This run uses the IHP SG13G2 PDK with a modified .lib file. The gates' delay, capacitance and power values were changed, so the results differ from those of the original IHP SG13G2. The other PDK files (.lef, .gds, wire RC) are unchanged.

===== src/rtl/apu_fpu_credit_wrapper.sv =====
// apu_fpu_credit_wrapper: credit-gated bridge from the APU master port to a variable-latency FP unit.
// Define APU_STICKY_FLAGS_EN to accumulate the status flags of every returned response.
module apu_fpu_credit_wrapper #(
    parameter int ID_WIDTH        = 9,
    parameter int NB_ARGS         = 3,
    parameter int DATA_WIDTH      = 32,
    parameter int OPCODE_WIDTH    = 6,
    parameter int FLAGS_IN_WIDTH  = 15,
    parameter int FLAGS_OUT_WIDTH = 5,
    parameter int RESP_DEPTH      = 4
) (
    input  logic                          clk,
    input  logic                          rst_n,
    input  logic                          apu_req_i,
    output logic                          apu_gnt_o,
    input  logic [ID_WIDTH-1:0]           apu_ID_i,
    input  logic [NB_ARGS*DATA_WIDTH-1:0] apu_operands_i,
    input  logic [OPCODE_WIDTH-1:0]       apu_op_i,
    input  logic [FLAGS_IN_WIDTH-1:0]     apu_flags_i,
    input  logic                          apu_rready_i,
    output logic                          apu_rvalid_o,
    output logic [DATA_WIDTH-1:0]         apu_rdata_o,
    output logic [FLAGS_OUT_WIDTH-1:0]    apu_rflags_o,
    output logic [ID_WIDTH-1:0]           apu_rID_o,
    output logic                          fpu_in_valid_o,
    input  logic                          fpu_in_ready_i,
    output logic [NB_ARGS*DATA_WIDTH-1:0] fpu_operands_o,
    output logic [OPCODE_WIDTH-1:0]       fpu_op_o,
    output logic [FLAGS_IN_WIDTH-1:0]     fpu_flags_o,
    output logic [ID_WIDTH-1:0]           fpu_tag_o,
    input  logic                          fpu_out_valid_i,
    output logic                          fpu_out_ready_o,
    input  logic [DATA_WIDTH-1:0]         fpu_result_i,
    input  logic [FLAGS_OUT_WIDTH-1:0]    fpu_status_i,
    input  logic [ID_WIDTH-1:0]           fpu_tag_i,
    output logic                          busy_o,
    output logic                          err_o,
    output logic [FLAGS_OUT_WIDTH-1:0]    apu_sticky_flags_o,
    input  logic                          sticky_clr_i
);
    localparam int CW = $clog2(RESP_DEPTH + 1);
    localparam int PW = (RESP_DEPTH > 1) ? $clog2(RESP_DEPTH) : 1;
    localparam int EW = DATA_WIDTH + FLAGS_OUT_WIDTH + ID_WIDTH;

    logic [CW-1:0] r_cnt;
    logic [CW-1:0] r_fill;
    logic [PW-1:0] r_wr_ptr;
    logic [PW-1:0] r_rd_ptr;
    logic [EW-1:0] r_mem [RESP_DEPTH];
    logic          r_err;
    logic          w_can_issue;
    logic          w_fire;
    logic          w_pop;
    logic          w_push;
    logic          w_idle;

    function automatic logic [PW-1:0] f_inc(input logic [PW-1:0] p);
        return (p == PW'(RESP_DEPTH - 1)) ? '0 : p + PW'(1);
    endfunction

    // A credit covers an op from issue until its response is popped, so the FIFO can never overflow.
    assign w_can_issue     = rst_n & (r_cnt < CW'(RESP_DEPTH));
    assign fpu_in_valid_o  = apu_req_i & w_can_issue;
    assign apu_gnt_o       = fpu_in_ready_i & w_can_issue;
    assign w_fire          = apu_req_i & apu_gnt_o;
    assign fpu_operands_o  = apu_operands_i;
    assign fpu_op_o        = apu_op_i;
    assign fpu_flags_o     = apu_flags_i;
    assign fpu_tag_o       = apu_ID_i;
    assign fpu_out_ready_o = 1'b1;

    assign w_idle       = (r_cnt == r_fill);
    assign w_push       = fpu_out_valid_i & ~w_idle;
    assign apu_rvalid_o = (r_fill != '0);
    assign w_pop        = apu_rvalid_o & apu_rready_i;
    assign {apu_rdata_o, apu_rflags_o, apu_rID_o} = apu_rvalid_o ? r_mem[r_rd_ptr] : '0;
    assign busy_o       = (r_cnt != '0);
    assign err_o        = r_err;

    always_ff @(posedge clk or negedge rst_n) begin
        if (!rst_n) begin
            r_cnt    <= '0;
            r_fill   <= '0;
            r_wr_ptr <= '0;
            r_rd_ptr <= '0;
            r_err    <= 1'b0;
        end else begin
            r_cnt  <= r_cnt + CW'(w_fire) - CW'(w_pop);
            r_fill <= r_fill + CW'(w_push) - CW'(w_pop);
            if (w_push) r_wr_ptr <= f_inc(r_wr_ptr);
            if (w_pop) r_rd_ptr <= f_inc(r_rd_ptr);
            if (fpu_out_valid_i & w_idle) r_err <= 1'b1;
        end
    end

    always_ff @(posedge clk) begin
        if (w_push) r_mem[r_wr_ptr] <= {fpu_result_i, fpu_status_i, fpu_tag_i};
    end

`ifdef APU_STICKY_FLAGS_EN
    logic [FLAGS_OUT_WIDTH-1:0] r_sticky;

    always_ff @(posedge clk or negedge rst_n) begin
        if (!rst_n) r_sticky <= '0;
        else if (sticky_clr_i) r_sticky <= '0;
        else if (w_pop) r_sticky <= r_sticky | apu_rflags_o;
    end

    assign apu_sticky_flags_o = r_sticky;
`else
    logic w_unused_clr;

    assign w_unused_clr       = sticky_clr_i;
    assign apu_sticky_flags_o = '0;
`endif
endmodule


===== config.mk =====
export PLATFORM = ihp-sg13g2
export DESIGN_NAME = apu_fpu_credit_wrapper
export DESIGN_NICKNAME = d
export VERILOG_FILES = /design/src/rtl/apu_fpu_credit_wrapper.sv
export SDC_FILE = /design/constraint.sdc
export NUM_CORES = 1
export LEC_CHECK = 0
export BUFFER_PORTS_ARGS = -buffer_cell sg13g2_buf_4
export CAP_MARGIN = 0
export CORE_UTILIZATION = 40
export DETAILED_ROUTE_END_ITERATION = 8
export LIB_FILES = /design/modified/sg13g2_stdcell_typ_1p20V_25C.lib
export PLACE_DENSITY = 0.71
export SETUP_SLACK_MARGIN = 0.3
export SYNTH_ARGS = -nofsm -noshare
export SYNTH_HDL_FRONTEND = slang
export SYNTH_SLANG_ARGS = --single-unit

===== constraint.sdc =====
create_clock -name clk -period 1.5 [get_ports clk]
set_input_delay 0.45 -clock clk [delete_from_list [all_inputs] [get_ports clk]]
set_output_delay 0.45 -clock clk [all_outputs]
set_load 0.02 [all_outputs]

===== ihp-sg13g2_excerpts/config.mk =====
# Excerpt of ihp-sg13g2/config.mk
# A value set with ?= is a default, which the design's own settings replace.
export DONT_USE_CELLS += \
sg13g2_lgcp_1 \
sg13g2_sighold \
sg13g2_slgcp_1 \
sg13g2_dfrbp_2
export IO_PLACER_V ?= Metal2
export IO_PLACER_H ?= Metal3
export MIN_ROUTING_LAYER    ?= Metal2
export MAX_ROUTING_LAYER    ?= Metal5

===== ihp-sg13g2_excerpts/tech.lef =====
# Excerpt of ihp-sg13g2/lef/sg13g2_tech.lef
LAYER Metal2
  TYPE ROUTING ;
  DIRECTION VERTICAL ;
  PITCH 0.48 ;
  WIDTH 0.20 ;
END Metal2
LAYER Metal3
  TYPE ROUTING ;
  DIRECTION HORIZONTAL ;
  PITCH 0.42 ;
  WIDTH 0.20 ;
END Metal3
LAYER Metal4
  TYPE ROUTING ;
  DIRECTION VERTICAL ;
  PITCH 0.48 ;
  WIDTH 0.20 ;
END Metal4
LAYER Metal5
  TYPE ROUTING ;
  DIRECTION HORIZONTAL ;
  PITCH 0.42 ;
  WIDTH 0.20 ;
END Metal5
# Excerpt of ihp-sg13g2/lef/sg13g2_stdcell.lef
SITE CoreSite
  CLASS CORE ;
  SIZE 0.48 BY 3.78 ;
END CoreSite

===== ihp-sg13g2_excerpts/setRC.tcl =====
# Excerpt of ihp-sg13g2/setRC.tcl
# Resistance in kohm and capacitance in pF, per um of wire. Final timing uses extracted values instead.
set_layer_rc -layer Metal2 -resistance 2.53519E-03 -capacitance 1.69121E-04
set_layer_rc -layer Metal3 -resistance 1.54329E-03 -capacitance 1.82832E-04
set_layer_rc -layer Metal4 -resistance 6.31424E-04 -capacitance 1.66454E-04
set_layer_rc -layer Metal5 -resistance 6.84051E-04 -capacitance 8.57431E-05
set_wire_rc -signal -resistance 2.07259E-03 -capacitance 1.73072E-04
set_wire_rc -clock -resistance 2.48603E-03 -capacitance 1.44812E-04

===== ihp-sg13g2_excerpts/modified/cells.lib =====
/* modified .lib: these are not the original PDK's values */
/* Excerpt of the modified library that the flow read. It holds, for a selection of cell families,
   the type with the most total area after synthesis of run 1. It also covers part of the worst
   setup path after synthesis of run 1. Some of that path's arcs have their delay table, with only
   the index points near the path's slews and loads. Of an arc's conditions, only those that set its
   delay on the path are kept. The other tables are samples, cut to their first index points.
   Everything else is left out. */
/* /design/modified/sg13g2_stdcell_typ_1p20V_25C.lib (modified) */
library (sg13g2_stdcell_typ_1p20V_25C) {
  delay_model : table_lookup;
  capacitive_load_unit (1,pf);
  leakage_power_unit : "1pW";
  time_unit : "1ns";
  voltage_unit : "1V";
  nom_voltage : 1.2;
  power_lut_template (POWER_7x7ds1) {
    variable_1 : input_transition_time;
    variable_2 : total_output_net_capacitance;
  }
  lu_table_template (TIMING_DELAY_7x7ds1) {
    variable_1 : input_net_transition;
    variable_2 : total_output_net_capacitance;
  }
  power_lut_template (passive_POWER_7x1ds1) {
    variable_1 : input_transition_time;
  }
  cell (sg13g2_a22oi_1) {
    area : 10.8486;
    cell_leakage_power : 212.463;
    pin (Y) {
      direction : "output";
      function : "!((A1*A2)+(B1*B2))";
      timing () {
        related_pin : "A1";
        timing_sense : negative_unate;
        timing_type : combinational;
        cell_rise (TIMING_DELAY_7x7ds1) {
          index_1 ("0.0186, 0.0966, 0.174");
          index_2 ("0.001, 0.0234, 0.039");
          values ( \
            "0.0486678, 0.166995, 0.248167", \
            "0.0738252, 0.19697, 0.278478", \
            "0.0887855, 0.221921, 0.304158" \
          );
        }
      }
    }
    pin (A1) {
      direction : "input";
      capacitance : 0.00344501;
    }
    pin (A2) {
      direction : "input";
      capacitance : 0.00343622;
    }
    pin (B1) {
      direction : "input";
      capacitance : 0.00337204;
    }
    pin (B2) {
      direction : "input";
      capacitance : 0.00334708;
    }
  }
  cell (sg13g2_and2_1) {
    area : 9.072;
    cell_leakage_power : 251.826;
    pin (X) {
      direction : "output";
      function : "(A*B)";
      timing () {
        related_pin : "B";
        timing_sense : positive_unate;
        timing_type : combinational;
        cell_fall (TIMING_DELAY_7x7ds1) {
          index_1 ("0.0186, 0.0966");
          index_2 ("0.001, 0.0234");
          values ( \
            "0.0516136, 0.0990906", \
            "0.0817874, 0.130214" \
          );
        }
      }
    }
    pin (A) {
      direction : "input";
      capacitance : 0.00340703;
    }
    pin (B) {
      direction : "input";
      capacitance : 0.0033984;
    }
  }
  cell (sg13g2_buf_1) {
    area : 7.2576;
    cell_leakage_power : 102.595;
    pin (X) {
      direction : "output";
      function : "A";
      timing () {
        related_pin : "A";
        timing_sense : positive_unate;
        timing_type : combinational;
        cell_rise (TIMING_DELAY_7x7ds1) {
          index_1 ("0.0186, 0.0966, 0.174");
          index_2 ("0.001, 0.0234");
          values ( \
            "0.05318, 0.123387", \
            "0.0887825, 0.159674", \
            "0.111053, 0.182734" \
          );
        }
      }
      internal_power () {
        related_pin : "A";
        rise_power (POWER_7x7ds1) {
          index_1 ("0.0186, 0.0966, 0.174");
          index_2 ("0.001, 0.0234, 0.039");
          values ( \
            "0.0103431, 0.0110852, 0.0110661", \
            "0.00985192, 0.0104602, 0.0105992", \
            "0.00992068, 0.0103669, 0.0103825" \
          );
        }
      }
    }
    pin (A) {
      direction : "input";
      capacitance : 0.00235393;
    }
  }
  cell (sg13g2_buf_4) {
    area : 14.5152;
    pin (X) {
      direction : "output";
      function : "A";
      timing () {
        related_pin : "A";
        timing_sense : positive_unate;
        timing_type : combinational;
        cell_rise (TIMING_DELAY_7x7ds1) {
          index_1 ("0.0186, 0.0966, 0.174, 0.3294");
          index_2 ("0.0936, 0.156");
          values ( \
            "0.156725, 0.203829", \
            "0.202609, 0.249467", \
            "0.236827, 0.283505", \
            "0.289592, 0.335089" \
          );
        }
      }
    }
    pin (A) {
      direction : "input";
      capacitance : 0.00385024;
    }
  }
  cell (sg13g2_dfrbpq_1) {
    area : 48.9888;
    cell_leakage_power : 551.357;
    pin (Q) {
      direction : "output";
      function : "IQ";
      timing () {
        related_pin : "CLK";
        timing_sense : non_unate;
        timing_type : rising_edge;
        cell_rise (TIMING_DELAY_7x7ds1) {
          index_1 ("0.0186, 0.0966");
          index_2 ("0.001, 0.0234");
          values ( \
            "0.129739, 0.183891", \
            "0.160923, 0.215553" \
          );
        }
      }
    }
    pin (CLK) {
      direction : "input";
      capacitance : 0.00326822;
      internal_power () {
        rise_power (passive_POWER_7x1ds1) {
          index_1 ("0.0186, 0.0966");
          values ( \
            "0.0131457, 0.012686" \
          );
        }
      }
    }
    pin (D) {
      direction : "input";
      capacitance : 0.00167515;
    }
    pin (RESET_B) {
      direction : "input";
      capacitance : 0.00600226;
    }
    ff (IQ,IQN) {
      clear : "RESET_B'";
      clocked_on : "CLK";
      next_state : "D";
    }
  }
  cell (sg13g2_inv_1) {
    area : 5.4432;
    cell_leakage_power : 128.527;
    pin (Y) {
      direction : "output";
      function : "!(A)";
      timing () {
        related_pin : "A";
        timing_sense : negative_unate;
        timing_type : combinational;
        cell_rise (TIMING_DELAY_7x7ds1) {
          index_1 ("0.0186, 0.0966");
          index_2 ("0.001, 0.0234");
          values ( \
            "0.0252946, 0.104423", \
            "0.0489951, 0.156676" \
          );
        }
      }
    }
    pin (A) {
      direction : "input";
      capacitance : 0.00283878;
    }
  }
  cell (sg13g2_mux2_1) {
    area : 18.144;
    cell_leakage_power : 359.655;
    pin (X) {
      direction : "output";
      function : "(!S*A0)+(S*A1)";
      internal_power () {
        related_pin : "S";
        rise_power (POWER_7x7ds1) {
          index_1 ("0.0186, 0.0966, 0.174");
          index_2 ("0.001, 0.0234, 0.039");
          values ( \
            "0.0167013, 0.0174016, 0.0174522", \
            "0.0165332, 0.017198, 0.0173054", \
            "0.0164758, 0.0170103, 0.0171236" \
          );
        }
      }
    }
    pin (A0) {
      direction : "input";
      capacitance : 0.00319763;
    }
    pin (A1) {
      direction : "input";
      capacitance : 0.0033173;
    }
    pin (S) {
      direction : "input";
      capacitance : 0.00580786;
    }
  }
  cell (sg13g2_mux4_1) {
    area : 38.1024;
    pin (X) {
      direction : "output";
      function : "(A0*(!S0*!S1))+(A1*(S0*!S1))+(A2*(!S0*S1))+(A3*(S0*S1))";
      timing () {
        related_pin : "S0";
        timing_sense : negative_unate;
        timing_type : combinational;
        when : "(A2 * !A3 * S1)";
        cell_fall (TIMING_DELAY_7x7ds1) {
          index_1 ("0.0186, 0.0966, 0.174");
          index_2 ("0.001, 0.0234, 0.039");
          values ( \
            "0.208473, 0.295084, 0.338125", \
            "0.250838, 0.337297, 0.380455", \
            "0.277863, 0.364228, 0.406917" \
          );
        }
      }
    }
    pin (A0) {
      direction : "input";
      capacitance : 0.00319976;
    }
    pin (A1) {
      direction : "input";
      capacitance : 0.0031737;
    }
    pin (A2) {
      direction : "input";
      capacitance : 0.00319821;
    }
    pin (A3) {
      direction : "input";
      capacitance : 0.00326923;
    }
    pin (S0) {
      direction : "input";
      capacitance : 0.0094861;
    }
    pin (S1) {
      direction : "input";
      capacitance : 0.00577076;
    }
  }
  cell (sg13g2_nand2_1) {
    area : 7.2576;
    cell_leakage_power : 162.491;
    pin (Y) {
      direction : "output";
      function : "!(A*B)";
      timing () {
        related_pin : "A";
        timing_sense : negative_unate;
        timing_type : combinational;
        cell_rise (TIMING_DELAY_7x7ds1) {
          index_1 ("0.0186, 0.0966");
          index_2 ("0.001, 0.0234, 0.039");
          values ( \
            "0.0197647, 0.0755685, 0.113184", \
            "0.0380239, 0.112676, 0.151633" \
          );
        }
      }
    }
    pin (A) {
      direction : "input";
      capacitance : 0.00360741;
    }
    pin (B) {
      direction : "input";
      capacitance : 0.00372265;
    }
  }
  cell (sg13g2_nor2_1) {
    area : 7.2576;
    cell_leakage_power : 165.847;
    pin (Y) {
      direction : "output";
      function : "!(A+B)";
      timing () {
        related_pin : "A";
        timing_sense : negative_unate;
        timing_type : combinational;
        cell_rise (TIMING_DELAY_7x7ds1) {
          index_1 ("0.0186, 0.0966, 0.174");
          index_2 ("0.001, 0.0234, 0.039");
          values ( \
            "0.0381726, 0.157354, 0.239053", \
            "0.0597056, 0.185676, 0.26765", \
            "0.0714059, 0.210388, 0.293408" \
          );
        }
      }
    }
    pin (A) {
      direction : "input";
      capacitance : 0.00392248;
    }
    pin (B) {
      direction : "input";
      capacitance : 0.00376559;
    }
  }
  cell (sg13g2_o21ai_1) {
    area : 9.072;
    cell_leakage_power : 179.829;
    pin (Y) {
      direction : "output";
      function : "!((A1+A2)*B1)";
      timing () {
        related_pin : "A1";
        timing_sense : negative_unate;
        timing_type : combinational;
        cell_rise (TIMING_DELAY_7x7ds1) {
          index_1 ("0.0186, 0.0966, 0.174");
          index_2 ("0.001, 0.0234");
          values ( \
            "0.0634994, 0.212446", \
            "0.0905809, 0.24323", \
            "0.10819, 0.269577" \
          );
        }
      }
    }
    pin (A1) {
      direction : "input";
      capacitance : 0.00421444;
    }
    pin (A2) {
      direction : "input";
      capacitance : 0.00417575;
    }
    pin (B1) {
      direction : "input";
      capacitance : 0.00401204;
    }
  }
  cell (sg13g2_or3_1) {
    area : 12.7008;
    cell_leakage_power : 121.923;
    pin (X) {
      direction : "output";
      function : "(A+B+C)";
      timing () {
        related_pin : "A";
        timing_sense : positive_unate;
        timing_type : combinational;
        cell_rise (TIMING_DELAY_7x7ds1) {
          index_1 ("0.0186, 0.0966, 0.174");
          index_2 ("0.001, 0.0234, 0.039");
          values ( \
            "0.0658475, 0.134841, 0.179425", \
            "0.107551, 0.176947, 0.22149", \
            "0.135904, 0.206413, 0.250918" \
          );
        }
      }
    }
    pin (A) {
      direction : "input";
      capacitance : 0.0033725;
    }
    pin (B) {
      direction : "input";
      capacitance : 0.00328592;
    }
    pin (C) {
      direction : "input";
      capacitance : 0.003124;
    }
  }
  cell (sg13g2_tiehi) {
    area : 7.2576;
    cell_leakage_power : 69.6793;
    pin (L_HI) {
      direction : "output";
      function : "1";
    }
  }
  cell (sg13g2_xnor2_1) {
    area : 14.5152;
    cell_leakage_power : 286.307;
    pin (Y) {
      direction : "output";
      function : "!(A^B)";
      timing () {
        related_pin : "A";
        timing_sense : non_unate;
        timing_type : combinational;
        cell_rise (TIMING_DELAY_7x7ds1) {
          index_1 ("0.0186, 0.0966");
          index_2 ("0.001, 0.0234, 0.039");
          values ( \
            "0.0522203, 0.178958, 0.265293", \
            "0.0786603, 0.20984, 0.296524" \
          );
        }
      }
    }
    pin (A) {
      direction : "input";
      capacitance : 0.00545314;
    }
    pin (B) {
      direction : "input";
      capacitance : 0.00493566;
    }
  }
}

The following results are with the modified .lib, not the original.
Use of the excerpt's cells after synthesis of run 1 --
Instances and area:
- dfrbpq_1 | number 195, area of all instances 9552.8 µm²
- mux2_1 | number 178, area of all instances 3229.6 µm²
- mux4_1 | number 46, area of all instances 1752.7 µm²
- buf_1 | number 143, area of all instances 1037.8 µm²
- and2_1 | number 51, area of all instances 462.7 µm²
- xnor2_1 | number 7, area of all instances 101.6 µm²
- buf_4 | number 3, area of all instances 43.5 µm²
- nor2_1 | number 5, area of all instances 36.3 µm²
- nand2_1 | number 4, area of all instances 29.0 µm²
- o21ai_1 | number 3, area of all instances 27.2 µm²
- a22oi_1 | number 2, area of all instances 21.7 µm²
- or3_1 | number 1, area of all instances 12.7 µm²
- inv_1 | number 2, area of all instances 10.9 µm²
- tiehi | number 1, area of all instances 7.3 µm²
- types not in the excerpt (17) | number 55, area of all instances 1172.1 µm²
- all cells | number 696, area of all instances 17498.0 µm²

Cell delays on the worst setup path before layout of run 1 --
OpenSTA, ideal clock, no wires.
Launch: path type flip-flop to output port, launch clock arrival 0.0000 ns
Arc by arc:
- dfrbpq_1 | arc CLK->Q, edges rise->rise, input slew 0.0000 ns, load capacitance 0.0024 pF, arc delay 0.1256 ns
- buf_1 | arc A->X, edges rise->rise, input slew 0.0186 ns, load capacitance 0.0096 pF, arc delay 0.0800 ns
- buf_4 | arc A->X, edges rise->rise, input slew 0.0522 ns, load capacitance 0.0985 pF, arc delay 0.1801 ns
- buf_4 | arc A->X, edges rise->rise, input slew 0.1199 ns, load capacitance 0.1130 pF, arc delay 0.2275 ns
- mux4_1 | arc S0->X, edges rise->fall, input slew 0.1361 ns, load capacitance 0.0033 pF, arc delay 0.2736 ns
- and2_1 | arc B->X, edges fall->fall, input slew 0.0456 ns, load capacitance 0.0200 pF, arc delay 0.1026 ns
End of the path: data arrival time 0.9895 ns, required time 1.0500 ns, slack 0.0605 ns

The following results are with the modified .lib, not the original.
==> metrics.yaml, run 1 <==
outcome:
  status: "complete, but fails checks"
  violations: "fanout limit, setup timing"
critical_path:
  arrival_ns: 1.24
  critPathCaptureType: "output port"
  required_ns: 1.05
  worst-path-max-fanout: 7
  critical_path_class: "flip-flop to output port"
  cp-start-kind: "flip-flop"
sta:
  tightest_slew_ns: 0.2594
  finalHoldViolations: 0
  hold_ws_ns: 0.2240
  drv_fanout: 1
  maxSlewHeadroom_pct: 89.65
  timing.final.crit_share_pct: 112.6
  setup_slack_ns: -0.1893
  finalMaxSlewViolations: 0
  rsz0062_at_grt: "true"
  setup_violations: 47
  post-route-min-period_ns: 1.689
  skew_ns: 0.006467
  fmax_mhz: 592.0
power_and_ir_drop:
  p_per_area_nw_per_um2: 1673
  leakagePower_nw: 1712
  ir_worst_vdd_mv: 30.76
flow_run:
  max-cap-violations: 0
floorplan:
  die_x_um: 244.2
  n_tap_cell: 0
  fp-row-count: 54
  start_util_pct: 41.06
  design.die.area_um2: 59610
  io_pins: 362
  core-area_um2: 42620
  dieHeight_um: 244.2
synthesis:
  synth_comb_area_leader: "multiplexers"
  synth_cells: 696
  yosys.area_share.xor_xnor_pct: 0.9125
  synthSimpleGateAreaFrac_pct: 3.992
  synth.distinct_cells: 31
  synth_compound_area_share_pct: 0.4040
  ys_seq_elements: 195
  seq_area_frac_synth_pct: 54.59
  synth_warnings: 1
  syn_avg_cell_area_um2: 25.14
  syn_area_um2: 17500
  synthMuxAreaShare_pct: 29.27
route:
  wl_metal4_um: 437
  drc: 0
  drtPass1Iterations: 4
  metal3_length_um: 13980
  routed_via_density: 5.570
  drt-metal2-wl_um: 17400
  avgRoutedWirePerCell_um: 32.50
  routed_wl_um: 31820
  drt_iter0_markers: 185
  vias: 5453
  ant_nets: 0
global_routing:
  antenna_found_initial: 0
  grt.overflow.total: 0
  grt_pass1_vias: 6145
  grt_pass1_wl_um: 46390
  grt_util_all_layers_pct: 6.872
  grt_start_max_net_pins: 17
clock_network:
  hold_buffers: 0
  cts_htree_levels: 5
  insertion_delay_ns: 0.41
  clockBufferDepth: 3
  cts_num_sinks: 195
  cts_root_buffer: "buf_8"
  cts_tree: "built"
  numCtsBuffers: 49
  clkTransAtPathRegs_ns: 0.04
place:
  pre_cts_slack_ns: 0.02650
  gp_congestion: 0.4976
  io_buffers: 102
  dpl_cell_area_um2: 19490
  hpwl_um: 23380
final_layout:
  drive_gt1_share_pct: 28.91
  nets: 1157
  postLayoutCellArea_um2: 23260
  final_cell_mix: "dfrbpq_1, tiehi, mux2_1, buf_4, buf_16"
  antenna_cells: 0
  final_common_cell: "dfrbpq_1"
  nFillCells: 2107
  synthToLayoutAreaGrowth_pct: 32.95
hold_path:
  min_path_type: "input pin to async pin"
==> registers in the layout (all words and copies together), names as in the netlist <==
name      flops
r_fill        3
r_mem       184
r_cnt         3
r_wr_ptr      2
r_rd_ptr      2
err_o         1
==> final timing paths <==
kind,from,endpoint,slack [ns],cells past startpoint
setup / recovery,r_rd_ptr[0],apu_rID_o[1],-0.19,5
hold / removal,rst_n,err_o,0.22,1
setup reg to reg,r_fill[1],r_mem[3][3],0.10,10
hold reg to reg,err_o,err_o,0.24,1
max in group asynchronous,rst_n,r_rd_ptr[1],0.96,2
min in group clk,fpu_out_valid_i,err_o,0.23,2
==> Yosys cell counts (all sizes together) <==
master	number	area share, %
mux4	46	10
nor2	5	0.21
tielo	1	0.041
nand3	2	0.10
or2	1	0.062
nand2b	4	0.24
o21ai	3	0.16
nand2	4	0.17
inv	2	0.062
nor2b	2	0.10
nor3	4	0.25
mux2	185	19
nand3b	1	0.073
and2	51	2.6
a21oi	1	0.052
and3	1	0.073
or3	1	0.073
buf	172	11
dfrbpq	195	55
xnor2	7	0.58
a21o	1	0.073
xor2	4	0.33
tiehi	1	0.041
a22oi	2	0.12
==> cell type report <==
cell class	instances	area [um^2]	share of cell area [%]
Sequential cell	195	9566	41.12
Multi-Input combinational cell	325	6127	26.34
Timing Repair Buffer	215	4634	19.92
Clock buffer	52	1548	6.653
Tie cell	190	1379	5.927
Inverter	2	10.89	0.04679
==> critical path, stage by stage, from the launching register on <==
cell      delay (ns)
dfrbpq_2        0.17
buf_8           0.12
buf_2           0.13
mux4_1          0.25
and2_1          0.08
buf_4           0.09
==> logic make-up after synthesis <==
family / after synthesis
XOR/XNOR: 11
other: 2
buffers and inverters: 174
AND/OR/NAND/NOR: 76
multiplexers: 231
flip-flops: 195
AO/OA/AOI/OAI: 7
==> through the flow <==
stage | power, mW | std cells | TNS [ns] | util [%]
after floorplan | 24.44 | 884 | 0 | -
after global placement | 27.67 | 882 | 0 | 45.72
after detailed placement | 27.81 | 883 | 0 | 45.73
after CTS | 37.65 | 969 | -9.584 | 52.45
after global routing | 40.19 | 979 | -11.66 | 54.58
final | 38.92 | 979 | -7.444 | 54.58
==> layer usage <==
| layer | vias up | part of all wire (%) | global-route usage [%] |
|---|---|---|---|
| Metal1 | 2909 | - | - |
| Metal2 | 2472 | 55 | 16.44 |
| Metal3 | 70 | 44 | 11.20 |
| Metal4 | 2 | 1.4 | 0.3801 |
| Metal5 | - | 0.0031 | 0 |
==> power breakdown <==
group          switching, mW  internal [mW]
registers              0.995           12.7
logic                   4.04           13.5
clock network           1.74           5.87
total                   6.77           32.2
==> what timing repair did <==
action                                  4_1_cts  5_1_grt
endpoints found under the setup margin      148      236
setup buffers                                34       10
pin swaps                                    13        6
resized for setup                           107       62
(Power assumes the default switching activity.)
==> inputs of run 2 (changes only) <==
Settings changed: CELL_PAD_IN_SITES_DETAIL_PLACEMENT from default to 0, CELL_PAD_IN_SITES_GLOBAL_PLACEMENT from default to 2, CORE_UTILIZATION 40 to 36, PLACE_DENSITY 0.71 to default, PLACE_DENSITY_LB_ADDON from default to 0.1.
The following results are with the modified .lib, not the original.
==> run 2 against run 1 <==
Compared with the run above: the flow still finishes with violations (fanout limit, setup timing); non-clock buffer count fell by 6; worst hold slack got worse by 0.00095 ns; sequential power barely moved; worst setup slack got worse by 0.015 ns; critical path type unchanged.
==> metrics.yaml, run 2 (synthesis results as in run 1) <==
outcome:
  status: "complete, but fails checks"
  violations: "fanout limit, setup timing"
power_and_ir_drop:
  p_seq_share_pct: 35.0
  switching_power_mw: 6.811
  leakagePower_nw: 2064
  pwr-share-comb_pct: 45.7
  p_per_area_nw_per_um2: 1693
  clock_power_share_pct: 19.3
  power.internal_mw: 32.43
  ir_worst_vdd_mv: 17.27
  p_sw_share_pct: 17.36
route:
  drtPass1Iterations: 4
  avgRoutedWirePerCell_um: 35.32
  routed_via_density: 5.634
  drt-metal2-wl_um: 18360
  metal3_length_um: 15470
  drc: 0
  wl_metal4_um: 533
  drt_iter0_markers: 147
  vias: 5482
  ant_nets: 0
  routed_wl_um: 34370
floorplan:
  core-area_um2: 47370
  design.die.area_um2: 65260
  start_util_pct: 36.94
  n_tap_cell: 0
  die_x_um: 255.5
  io_pins: 362
  fp-row-count: 57
  dieHeight_um: 255.5
final_layout:
  reg_top3: "r_mem (184), r_cnt (3), r_fill (3)"
  final_common_cell: "dfrbpq_1"
  top_register: "r_mem"
  synthToLayoutAreaGrowth_pct: 32.49
  nFillCells: 2532
  nets: 1151
  drive_gt1_share_pct: 28.88
  largest_reg_flops: 184
  utilization_pct: 48.94
  antenna_cells: 0
  final_cell_mix: "dfrbpq_1, tiehi, mux2_1, buf_4, buf_8"
sta:
  post-route-min-period_ns: 1.704
  setup_violations: 47
  tightest_slew_ns: 0.2880
  maxSlewHeadroom_pct: 88.51
  rsz0062_at_grt: "true"
  setup_slack_ns: -0.2038
  finalMaxSlewViolations: 0
  timing.final.crit_share_pct: 113.6
  skew_ns: 0.004399
  finalHoldViolations: 0
  setup_tns_ns: -6.961
  fmax_mhz: 586.9
  drv_fanout: 1
global_routing:
  grt_pass1_wl_um: 50600
  grt_start_max_net_pins: 17
  grt_util_all_layers_pct: 6.872
  grt_pass1_vias: 6412
  antenna_found_initial: 0
  grt.overflow.total: 0
place:
  io_buffers: 102
  hpwl_um: 26270
  pre_cts_slack_ns: 0.01163
  gp_congestion: 0.4943
critical_path:
  worst_r2r_path_depth: 10
  critical_path_class: "flip-flop to output port"
  r2r_slack_ns: 0.17
  critical_path.max_stage_delay_ns: 0.28
  crit_chain: "buf_8 > buf_16 > mux4_1 > and2_1 > buf_4"
  reg2reg_from: "r_fill[2]"
  crit_slowest_cell: "mux4_1"
  critPathCaptureType: "output port"
  worst-path-max-fanout: 4
  required_ns: 1.05
  arrival_ns: 1.25
  cp-start-kind: "flip-flop"
  reg2reg_to: "r_mem[1][4]"
clock_network:
  cts_tree: "built"
  hold_buffers: 0
  cts_root_buffer: "buf_8"
  numCtsBuffers: 49
  clkTransAtPathRegs_ns: 0.03
  clockBufferDepth: 3
  cts_htree_levels: 5
  cts_num_sinks: 195
  insertion_delay_ns: 0.41
flow_run:
  max-cap-violations: 0
hold_path:
  min_path_type: "input pin to async pin"
[run 2: changes by cell type in the layout (fill, tap and decap cells not counted), sizes merged]
cell	previous run	this run
buf	267	261
[run 2: cell type report]
| cell class | count | area (um^2) | area share, % |
|---|---|---|---|
| inverters | 2 | 10.89 | 0.04696 |
| flip-flops and latches | 195 | 9566 | 41.26 |
| tie cells | 190 | 1379 | 5.948 |
| repair buffers | 209 | 4561 | 19.68 |
| multi-input cells | 325 | 6118 | 26.39 |
| clock buffers | 52 | 1548 | 6.676 |
[run 2: metrics by stage]
| step | hold WS (ns) | instances | total power, mW | instance area, um^2 |
|---|---|---|---|---|
| after detailed placement | 0.2431 | 876 | 28.13 | 19540 |
| after CTS | 0.1970 | 957 | 38.27 | 22390 |
| after floorplan | 0.2322 | 884 | 24.44 | 19080 |
| after global placement | 0.2378 | 876 | 27.94 | 19540 |
| final | 0.2230 | 973 | 39.24 | 23180 |
| after global routing | 0.1876 | 973 | 40.58 | 23180 |
[run 2: power by group through the flow]
stage / logic (mW) / registers, mW / clock network (mW)
4_1_cts: 16.8 / 13.8 / 7.69
3_5_place_dp: 14.3 / 13.9 / 0
6_report: 17.9 / 13.7 / 7.58
2_1_floorplan: 11.0 / 13.4 / 0
5_1_grt: 18.7 / 14.0 / 7.92
3_3_place_gp: 14.2 / 13.7 / 0
[run 2: worst max-delay path by stage]
stage / startpoint / to / slack [ns] / depth (start not counted)
floorplan: r_rd_ptr[1] / apu_rdata_o[10] / 0.30 / 4
global route: r_rd_ptr[0] / apu_rflags_o[0] / -0.27 / 5
CTS: r_rd_ptr[0] / apu_rflags_o[0] / -0.23 / 5
finish: r_rd_ptr[0] / apu_rflags_o[0] / -0.20 / 5
detailed placement: fpu_out_valid_i / r_mem[2][44] / 0.01 / 7
global placement: fpu_out_valid_i / r_mem[2][43] / 0.04 / 7
[run 2: critical path: cells and delay by family (launching register included)]
kind,cells,cell delay [ns]
flops,1,0.18
simple gates,1,0.09
buf+inv,3,0.29
mux,1,0.28
[run 2: repair_timing]
item,in CTS,in global routing
resized for setup,103,49
pin swaps,22,8
setup buffers,29,16
endpoints found under the hold margin,0,0
setup endpoints to repair,204,226
[run 2: per-layer routing]
layer	global-route usage, %	part of all wire [%]	vias to the layer above
Metal5	0	0	-
Metal3	11.29	45	63
Metal2	16.19	53	2538
Metal4	0.5299	1.6	0
Metal1	-	-	2881
==> inputs of run 3 (changes only) <==
Settings changed: SETUP_SLACK_MARGIN 0.3 to default.
The following results are with the modified .lib, not the original.
==> run 3 against run 2 <==
Compared with the run above: the run still ends with fanout limit, setup timing unresolved; worst setup slack worse by 0.032 ns; fmax down 1.8%; core utilization fell by 3.8 points; non-clock buffer count decreased by 36; critical path depth unchanged; cell count fell by 3.7%; power is 7.9% lower; die area unchanged; sequential share of layout area up 3.4 points; critical path type unchanged; highest routed layer is now Metal5.
==> metrics.yaml, run 3 (synthesis results as in run 1) <==
critical_path:
  required_ns: 1.05
  critPathCaptureType: "output port"
  arrival_ns: 1.29
  path_common_cell: "buf_4"
  r2r_slack_ns: 0.17
  reg2reg_from: "r_cnt[0]"
  critical_path_class: "flip-flop to output port"
  worst-path-max-fanout: 8
  crit_chain: "buf_8 > buf_4 > mux4_1 > and2_1 > buf_4"
  critical_path.max_stage_delay_ns: 0.24
  worst_r2r_path_depth: 7
  reg2reg_to: "r_mem[1][19]"
  crit_slowest_cell: "mux4_1"
  cp-start-kind: "flip-flop"
route:
  routed_via_density: 5.739
  vias: 5377
  ant_nets: 0
  drc: 0
  drtPass1Iterations: 4
  routed_wl_um: 35580
  drt_iter0_markers: 149
  avgRoutedWirePerCell_um: 37.97
clock_network:
  cts_num_sinks: 195
  clockBufferDepth: 3
  numCtsBuffers: 49
  hold_buffers: 0
  cts_tree: "built"
  cts_htree_levels: 5
  insertion_delay_ns: 0.41
  clkTransAtPathRegs_ns: 0.03
  cts_root_buffer: "buf_8"
sta:
  skew_ns: 0.007206
  finalMaxSlewViolations: 0
  drv_fanout: 1
  rsz0062_at_grt: "true"
  tightest_slew_ns: 0.2495
  maxSlewHeadroom_pct: 90.05
  fmax_mhz: 576.1
  finalHoldViolations: 0
  hold_ws_ns: 0.2328
  setup_slack_ns: -0.2359
  timing.final.crit_share_pct: 115.7
  setup_violations: 47
  post-route-min-period_ns: 1.736
global_routing:
  grt.overflow.total: 0
  grt_start_max_net_pins: 17
  antenna_found_initial: 0
  grt_util_all_layers_pct: 7.162
  grt_pass1_wl_um: 51760
  grt_pass1_vias: 6322
outcome:
  status: "complete, but fails checks"
  violations: "fanout limit, setup timing"
final_layout:
  synthToLayoutAreaGrowth_pct: 22.31
  final_cell_mix: "dfrbpq_1, tiehi, mux2_1, buf_4, buf_8"
  postLayoutCellArea_um2: 21400
  antenna_cells: 0
  nets: 1115
  top_register: "r_mem"
  ff_latch_area_um2: 9560
  reg_top3: "r_mem (184), r_cnt (3), r_fill (3)"
  final_common_cell: "dfrbpq_1"
  largest_reg_flops: 184
  multiInputGateArea_um2: 6058
  nFillCells: 2669
  drive_gt1_share_pct: 24.55
floorplan:
  n_tap_cell: 0
  die_x_um: 255.5
  dieHeight_um: 255.5
  core-area_um2: 47370
  io_pins: 362
  start_util_pct: 36.94
  fp-row-count: 57
  design.die.area_um2: 65260
hold_path:
  worstHoldEndpoint: "err_o"
  min_path_type: "input pin to flip-flop"
  min_from: "fpu_out_valid_i"
  hold_path_depth: 2
place:
  io_buffers: 102
  hpwl_um: 27870
  dpl_cell_area_um2: 19510
  pre_cts_slack_ns: 0.04832
  gp_congestion: 0.5027
power_and_ir_drop:
  ir_worst_vdd_mv: 14.83
  leakagePower_nw: 2146
  p_per_area_nw_per_um2: 1688
flow_run:
  max-cap-violations: 0
==> run 3: cell count changes in the layout (fill, tap and decap cells not counted), sizes merged <==
cell and delta:
buf -36
==> run 3: through the flow <==
step           utilization (%)  std cells  total power [mW]  TNS, ns
5_1_grt                  45.18        937             37.45   -13.26
3_3_place_gp             41.20        879             27.85        0
2_1_floorplan                -        884             23.89        0
3_5_place_dp             41.20        879             28.03        0
4_1_cts                  44.97        932             36.31   -11.13
6_report                 45.18        937             36.12   -8.333
==> run 3: layout make-up <==
cell class / instances / area share [%]
flip-flops and latches: 195 / 44.67
clock buffers: 52 / 7.231
inverters: 2 / 0.05086
multi-input cells: 325 / 28.31
tie cells: 190 / 6.443
repair buffers: 173 / 13.30
==> run 3: how the worst max path moves through the flow <==
stage,to,startpoint,slack [ns],cells past startpoint
2_1_floorplan,apu_rdata_o[13],r_rd_ptr[0],0.06,5
3_3_place_gp,r_mem[0][0],fpu_out_valid_i,0.05,7
3_5_place_dp,r_mem[0][2],fpu_out_valid_i,0.05,7
4_1_cts,apu_rflags_o[4],r_rd_ptr[0],-0.29,5
5_1_grt,apu_rflags_o[4],r_rd_ptr[0],-0.33,5
6_report,apu_rID_o[5],r_rd_ptr[0],-0.24,5
==> run 3: routing by layer <==
layer	global-route usage [%]	wire length (um)	vias up
Metal5	0.1856	269	-
Metal3	11.58	15720	78
Metal2	17.04	19140	2478
Metal1	-	-	2809
Metal4	0.3842	456	12
==> run 3: where the power goes <==
part / switching [mW] / internal, mW / total [mW]
combinational: 3.79 / 11.0 / 14.8
clock: 1.72 / 5.87 / 7.60
sequential: 1.02 / 12.7 / 13.7
==> run 3: worst max-delay path, delay by kind of cell, from the launching register on <==
kind          cells  cell delay, ns
mux               1            0.24
simple gates      1            0.08
flops             1            0.20
buf+inv           3            0.36
==> run 3: repair_timing <==
item,4_1_cts,5_1_grt
cloned,0,0
endpoints found under the setup margin,47,47
gates resized for setup,22,9
setup buffers,1,5
hold endpoints to repair,0,0
pin swaps,6,5
